[src/rtl/pkt_tuple_parser.sv]
// pkt_tuple_parser: Ethernet front-end for the traffic feature extractor.
// Captures the frame header from a 64-bit big-endian beat stream and, on
// the s_last beat, decides whether the frame is plain IPv4 (IHL 5). For an
// accepted frame it emits the 5-tuple and the first 32 L3 bytes as a
// one-cycle pulse. Any other frame is dropped and counted.
// Optional feature macro: PARSER_VLAN_EN adds 802.1Q tag handling. The tag
// moves L3 to offset 18, and the header buffer grows to 7 beats.
module pkt_tuple_parser #(
    parameter int DROP_CNT_W = 16,
    parameter int PKT_CNT_W  = 32
) (
    input  logic                  clk,
    input  logic                  rst_n,
    input  logic [63:0]           s_data,
    input  logic [7:0]            s_keep,
    input  logic                  s_valid,
    input  logic                  s_last,
    output logic [103:0]          ip_tuple,
    output logic [255:0]          i_raw_feature,
    output logic                  ip_valid,
    output logic [DROP_CNT_W-1:0] drop_cnt,
    output logic [PKT_CNT_W-1:0]  pkt_cnt
);

    // state  | meaning
    // S_CAP  | storing beats into the header buffer
    // S_SKIP | header captured; discard beats until s_last
`ifdef PARSER_VLAN_EN
    localparam int NB = 7;
`else
    localparam int NB = 6;
`endif
    localparam int WB = NB * 64;

    typedef enum logic {S_CAP, S_SKIP} state_t;

    state_t         state;
    logic [2:0]     beat_idx;
    logic [5:0]     byte_cnt;
    logic [WB-1:0]  hbuf;

    logic [WB-1:0]  win;
    logic [3:0]     kcnt;
    logic [6:0]     cnt_sum;
    logic [5:0]     cnt_now;
    logic [15:0]    et;
    logic [255:0]   l3;
    logic [5:0]     l3_off;
    logic [7:0]     proto;
    logic [31:0]    ports;
    logic           accept;
    logic [255:0]   feat;
    logic           unused_bits;

    // Header view that includes the beat arriving this cycle, so the s_last beat can be decided in place
    always_comb begin
        win = hbuf;
        if (state == S_CAP) begin
            for (int b = 0; b < NB; b++) begin
                if (beat_idx == 3'(b)) win[WB-1-64*b -: 64] = s_data;
            end
        end
    end

    assign kcnt    = 4'($countones(s_keep));
    assign cnt_sum = {1'b0, byte_cnt} + {3'b0, kcnt};
    assign cnt_now = (cnt_sum > 7'd63) ? 6'd63 : cnt_sum[5:0];

`ifdef PARSER_VLAN_EN
    logic vlan;
    assign vlan        = (win[WB-97 -: 16] == 16'h8100);
    assign et          = vlan ? win[WB-129 -: 16] : win[WB-97 -: 16];
    assign l3          = vlan ? win[WB-145 -: 256] : win[WB-113 -: 256];
    assign l3_off      = vlan ? 6'd18 : 6'd14;
    assign unused_bits = ^{win[WB-1 -: 96], win[47:0]};
`else
    assign et          = win[WB-97 -: 16];
    assign l3          = win[WB-113 -: 256];
    assign l3_off      = 6'd14;
    assign unused_bits = ^{win[WB-1 -: 96], win[15:0]};
`endif

    assign proto  = l3[183:176];
    assign ports  = (proto == 8'd6 || proto == 8'd17) ? l3[95:64] : 32'd0;
    assign accept = (et == 16'h0800) && (l3[255:248] == 8'h45) &&
                    ({1'b0, cnt_now} >= ({1'b0, l3_off} + 7'd24));

    // Feature bytes past the end of the frame read as zero rather than stale buffer contents
    always_comb begin
        feat = '0;
        for (int k = 0; k < 32; k++) begin
            if (({1'b0, l3_off} + 7'(k)) < {1'b0, cnt_now}) feat[255-8*k -: 8] = l3[255-8*k -: 8];
        end
    end

    // Capture FSM, frame decision and registered outputs
    always_ff @(posedge clk or negedge rst_n) begin
        if (!rst_n) begin
            state         <= S_CAP;
            beat_idx      <= '0;
            byte_cnt      <= '0;
            hbuf          <= '0;
            ip_tuple      <= '0;
            i_raw_feature <= '0;
            ip_valid      <= 1'b0;
            drop_cnt      <= '0;
            pkt_cnt       <= '0;
        end else begin
            ip_valid <= 1'b0;
            if (s_valid) begin
                if (state == S_CAP) begin
                    for (int b = 0; b < NB; b++) begin
                        if (beat_idx == 3'(b)) hbuf[WB-1-64*b -: 64] <= s_data;
                    end
                end
                if (s_last) begin
                    state    <= S_CAP;
                    beat_idx <= '0;
                    byte_cnt <= '0;
                    if (accept) begin
                        ip_valid      <= 1'b1;
                        ip_tuple      <= {l3[159:128], l3[127:96], ports, proto};
                        i_raw_feature <= feat;
                        pkt_cnt       <= pkt_cnt + 1'b1;
                    end else if (drop_cnt != '1) begin
                        drop_cnt <= drop_cnt + 1'b1;
                    end
                end else begin
                    byte_cnt <= cnt_now;
                    if (beat_idx != 3'd7) beat_idx <= beat_idx + 3'd1;
                    if (state == S_CAP && beat_idx == 3'(NB-1)) state <= S_SKIP;
                end
            end
        end
    end

endmodule
[config.mk]
export PLATFORM = asap7
export DESIGN_NAME = pkt_tuple_parser
export DESIGN_NICKNAME = d
export VERILOG_FILES = /design/src/rtl/pkt_tuple_parser.sv
export SDC_FILE = /design/constraint.sdc
export NUM_CORES = 1
export LEC_CHECK = 0
export BUFFER_PORTS_ARGS = -buffer_cell BUFx2_ASAP7_75t_R
export CAP_MARGIN = 20
export CORE_MARGIN = 1.5
export CORE_UTILIZATION = 27
export CORNER = TC
export DETAILED_ROUTE_END_ITERATION = 8
export GPL_TIMING_DRIVEN = 0
export HOLD_SLACK_MARGIN = 12.0
export PLACE_DENSITY = 0.44
export RECOVER_POWER = 25
export SLEW_MARGIN = 15
export SYNTH_ARGS = -nofsm -noshare
export SYNTH_HDL_FRONTEND = slang
export SYNTH_SLANG_ARGS = --single-unit
[constraint.sdc]
# times in ps, capacitances in fF
create_clock -name clk -period 1910 [get_ports clk]
set_clock_uncertainty 5 [all_clocks]
set_input_delay 191 -clock clk [delete_from_list [all_inputs] [get_ports clk]]
set_output_delay 191 -clock clk [all_outputs]
set_load 1 [all_outputs]
# Word level (Yosys, flattened, before mapping)

Cells that the tools add are included.

Logic and storage cells: 127
Flip-flop bits (word level): 707
Input port bits: 76
Output and inout port bits: 409

Bitwise logic cells: 2
Mux-type cells: 48
Reduce and logical (&&, ||, !) cells: 11
Order comparisons: 34
Equal/unequal tests: 11
Add/sub/neg operators: 11

Operators with widths:

| operator                                                      | count |
|---|---|
| 2-to-1 mux 288 bit                                            | 1 |
| 2-to-1 mux 64 bit                                             | 4 |
| 2-to-1 mux 8 bit                                              | 32 |
| less-than comparator 5 x 6 -> 1 bit, first input constant     | 16 |
| less-than comparator 6 bit, first input constant              | 14 |
| 2-to-1 mux 32 bit                                             | 2 |
| adder 32 x 1 -> 32 bit, second input constant                 | 1 |
| adder 16 x 1 -> 16 bit, second input constant                 | 1 |
| equality test 16 x 12 -> 1 bit, second input constant         | 1 |
| != test 16 bit, second input constant                         | 1 |
| less-than comparator 4 x 6 -> 1 bit, first input constant     | 2 |
| 2-to-1 mux 6 bit                                              | 2 |
| adder 1 x 1 -> 2 bit                                          | 4 |
| equality test 8 x 3 -> 1 bit, second input constant           | 1 |
| equality test 8 x 5 -> 1 bit, second input constant           | 1 |
| equality test 8 x 7 -> 1 bit, second input constant           | 1 |
| adder 6 x 4 -> 7 bit                                          | 1 |
| greater-than comparator 7 x 6 -> 1 bit, second input constant | 1 |
| adder 2 x 2 -> 3 bit                                          | 2 |
| equality test 3 x 2 -> 1 bit, second input constant           | 2 |
| equality test 3 bit, second input constant                    | 2 |
| >= comparator 6 bit, second input constant                    | 1 |
| 2-to-1 mux 3 bit                                              | 2 |
| AND reduction 3 bit                                           | 2 |
| other kinds (11)                                              | 20 |

# Logic depth before layout (Yosys ltp)

Depth in word-level cells: 11
Mapped depth: 19
Gate-level depth less buffers: 15

# Least setup slack after synthesis

No wires, ideal clock.

Path type: input to register
Start point: input port s_keep[1]
End point: register i_raw_feature[39]
Buffers on the path: 5
Library setup time: 27.6 ps
Slack: 1097.4 ps
Arrival time: 780.0 ps
Cell stages on the path: 19
Data required time: 1877.4 ps
Cells stage by stage: INVx1 > FAx1 > FAx1 > INVx1 > FAx1 > INVx1 > FAx1 > OR4x1 > OA211x2 > BUFx6f > AO21x2 > OA211x2 > BUFx6f > AO21x1 > BUFx6f > BUFx6f > OR3x1 > BUFx6f > OAI22x1

Word-level cells in the longest chain between the ends: 9
Elaborated cells on any way between the ends: 11
Classes of those cells: add/sub: 4; order compare: 3; mux: 2; reduce/logical: 2

Ends and longest elaborated chain:

| element                                      | line | RTL |
|---|---|---|
| from (decl)                                  | 15   | `input logic [7:0] s_keep,` |
| adder 1 x 1 -> 2 bit (implied by the code) * | 65   | `assign kcnt = 4'($countones(s_keep));` |
| adder 2 x 2 -> 3 bit (implied by the code) * | 65   |  |
| adder 3 x 3 -> 4 bit (implied by the code) * | 65   |  |
| adder 6 x 4 -> 7 bit *                       | 66   | `assign cnt_sum = {1'b0, byte_cnt} + {3'b0, kcnt};` |
| greater-than comparator 7 x 6 -> 1 bit       | 67   | `assign cnt_now = (cnt_sum > 7'd63) ? 6'd63 : cnt_sum[5:0];` |
| 2-to-1 mux 6 bit *                           | 67   |  |
| >= comparator 6 bit                          | 86   | `({1'b0, cnt_now} >= ({1'b0, l3_off} + 7'd24));` |
| logical AND 1 bit                            | 85   | `assign accept = (et == 16'h0800) && (l3[255:248] == 8'h45) &&` |
| AND reduction 3 bit (no line)                | --   |  |
| to (signal assigned)                         | 123  | `i_raw_feature <= feat;` |
| to (decl)                                    | 19   | `output logic [255:0] i_raw_feature,` |

Every way passes the cells marked *; elsewhere a longest branch is shown, timed or not.
A chain may end at the register's enable or synchronous reset.

# Worst setup path in the final report

Start point: input port s_keep[1]
End point: register i_raw_feature[178]

Same word-level chain as after synthesis.

==> metrics.txt <==
Adder-Cell Fraction of Synth Area=0.2798%; worst hold path class=register to register; Primary FF master, synth=DFFASRHQNx1; fin crit share=51.05%; violated checks=slew limit; outcome=complete, but fails checks; Die Wd=approximately 46 um; share of the synthesized area in the top cell type=51.83%; RD Place Congestion=approximately 0.57; drt drc=0; die area=2140 um2; clock root buffer=BUFx16f; synthesis-to-finish area growth=20.07%; Num CTS Buffers=44; # nets final=between 4,000 and 5,000; vias per inst=between 7 and 8; clock latency on the worst-skew pair=between 90 and 100 ps; most frequent cell after synthesis=DFFASRHQNx1; Post-synth ARST share=100.0%; Overall Global Routing Usage=9.554%; core area=1855 um2; mapped cell area=505.4 um2; vias in the first global route=~33,000; I/O Buffers=445; Least-Margin Pin Slew=399.8 ps; post-synthesis register bit count=691; gr ovfl total=0; std cell rows=159; initial core utilization=about 27%; VDD IR max=0.001176 V; crit end category=register; Simple-Gate Fraction of Synth Area=17.32%; Die Height=46.26 um; Slew Viols, Final=~310; max-cap check violation count=0; Worst Path Arrival=1048 ps; Post-DP HPWL=13,510 um; Pre-Repair DR Iteration Count=4; Distinct cells, synth=48; min Tclk post-route=975.0 ps; slew margin rel.=-24.95%; cell count after synthesis=approximately 3,500; most common library cells after synthesis=DFFASRHQNx1 (691), AO21x1 (565), NOR2x1 (471); Compound-Gate Fraction of Synth Area=20.28%; Post-DRT Antenna Nets=0; crit path max fanout=10; Post-CTS Setup Bufs=0; setup TNS=0 ps; Sink Count=691; Pleak=0.4733 uW; CTS tree=done; critical path launch point type=input port; Synth area leaders=DFFASRHQNx1 (52%), AO21x1 (9.8%), NOR2x1 (8.2%); post-synth top area cell=DFFASRHQNx1; unrepaired setup endpoints after global routing=no; via count=approximately 38,000; Hold Fails Final Rpt=0; XOR/XNOR Fraction of Synth Area=1.731%; # hold bufs at CTS=0; Setup CP Type=input port to register; diode count=0; synthesized area per cell=0.1456 um2; Power per Cell Area=around 2500 nW/um2; drt wl/cell=3.485 um; maximum clock rate=just over 1000 MHz; CP Data Required Time=approximately 2000 ps; Worst-path clk slew=14 ps; share of layout cells above drive strength 1=26.67%; CTS resizes=0; YS warnings=1; pin count of the biggest net entering global routing=79; IO Count=485; Post-Route WL=between 15,000 and 20,000 um; H-tree depth=2; Seq/Total Area, Yosys=51.83%; largest family of logic cells by synthesized area=compound AO/OA/AOI/OAI gates; Final Setup Violations=0; detailed router's first-iteration violation count=869; wire length of the first global-routing pass=24,230 um; post-route core utilization=32.72%; clock buffer depth=3
[cells by family after synthesis]
group / count (synthesis)
compound gates: 1026
xor+xnor: 54
simple gates: 946
fa+ha+maj: 8
other cells: 1
flops: 691
buf+inv: 746
[per-layer routing]
metal / track usage (%) / vias up / wire (um) / part of all wire [%]
M1: - / 13110 / - / -
M2: 22.98 / 22720 / 7348 / 41
M3: 18.73 / 2059 / 8334 / 47
M4: 2.834 / 410 / 1399 / 7.9
M5: 2.287 / 0 / 677 / 3.8
M6: 0 / 0 / 0 / 0
M7: 0 / - / 0 / 0
[worst max-delay path, stage by stage]
cell	delay (ps)
BUFx2	14
INVx1	11
FAx1	103
FAx1	74
INVx1	20
FAx1	80
INVx1	18
FAx1	85
FAx1	156
NAND2x1	69
NAND2x2	37
AND3x1	27
BUFx3	27
BUFx6f	31
BUFx3	42
OA21x2	35
[cells in the final DEF (no fill, tap or decap), types with 24 or more instances in the layout]
master,netlist,final
BUFx2,241,699
DFFASRHQNx1,691,691
TIEHIx1,1,691
AO21x1,565,565
NOR2x1,471,471
INVx1,446,446
OA21x2,250,250
OR3x1,145,145
NAND2x1,91,91
AOI21x1,79,79
AND5x1,63,63
OAI22x1,47,47
XNOR2x2,46,46
BUFx24,0,45
OA211x2,41,41
BUFx3,39,38
OR4x1,37,37
OR2x2,35,35
AND4x1,28,28
AND2x2,24,24
[flip-flops by register name (all words and copies together), names as in the netlist]
signal	cells
hbuf	272
byte_cnt	6
beat_idx	3
pkt_cnt	32
state	1
ip_valid	1
drop_cnt	16
ip_tuple	104
i_raw_feature	256
[stage by stage]
stage | hold WS (ps) | area, um2 | instances | setup WS, ps | total power [uW]
detailed placement | 51.12 | 584.1 | 5015 | 848.7 | 1068
finish | 50.31 | 606.8 | 5096 | 935.0 | 1508
global placement | 50.91 | 579.6 | 5005 | 226.0 | 1074
floorplan | 48.90 | 535.6 | 4162 | 1097 | 971.2
global route | 53.37 | 606.8 | 5096 | 901.8 | 1558
CTS | 51.16 | 609.1 | 5096 | 947.9 | 1515
[power breakdown]
part / leakage [uW] / switching (uW) / total, uW / internal [uW]
clock: 0.0390 / 168 / 445 / 276
combinational: 0.319 / 285 / 526 / 241
sequential: 0.115 / 74.4 / 537 / 463
[worst paths after layout]
kind | from | end | slack [ps] | cells past startpoint
worst max register to register | byte_cnt[0] | i_raw_feature[178] | 1085 | 14
max in group asynchronous | rst_n | i_raw_feature[255] | 1226 | 4
min in group asynchronous | rst_n | hbuf[135] | 121 | 1
worst min-delay path | i_raw_feature[254] | i_raw_feature[254] | 50 | 1
worst min register to register | i_raw_feature[254] | i_raw_feature[254] | 50 | 1
worst max-delay path | s_keep[1] | i_raw_feature[178] | 935 | 16
[cell type report]
cell class                 count  area, um2
timing repair buffer         455      34.63
sequential                   691      261.9
clock inverter                10      1.443
fill                        9069       1248
multi-input combinational   2034      200.2
tie                          691      30.22
inverter                     447      19.57
tap                          398      11.61
clock buffer                  71      23.59
buffer                       299      23.62
Note: power is estimated with default switching activity, not from simulation.
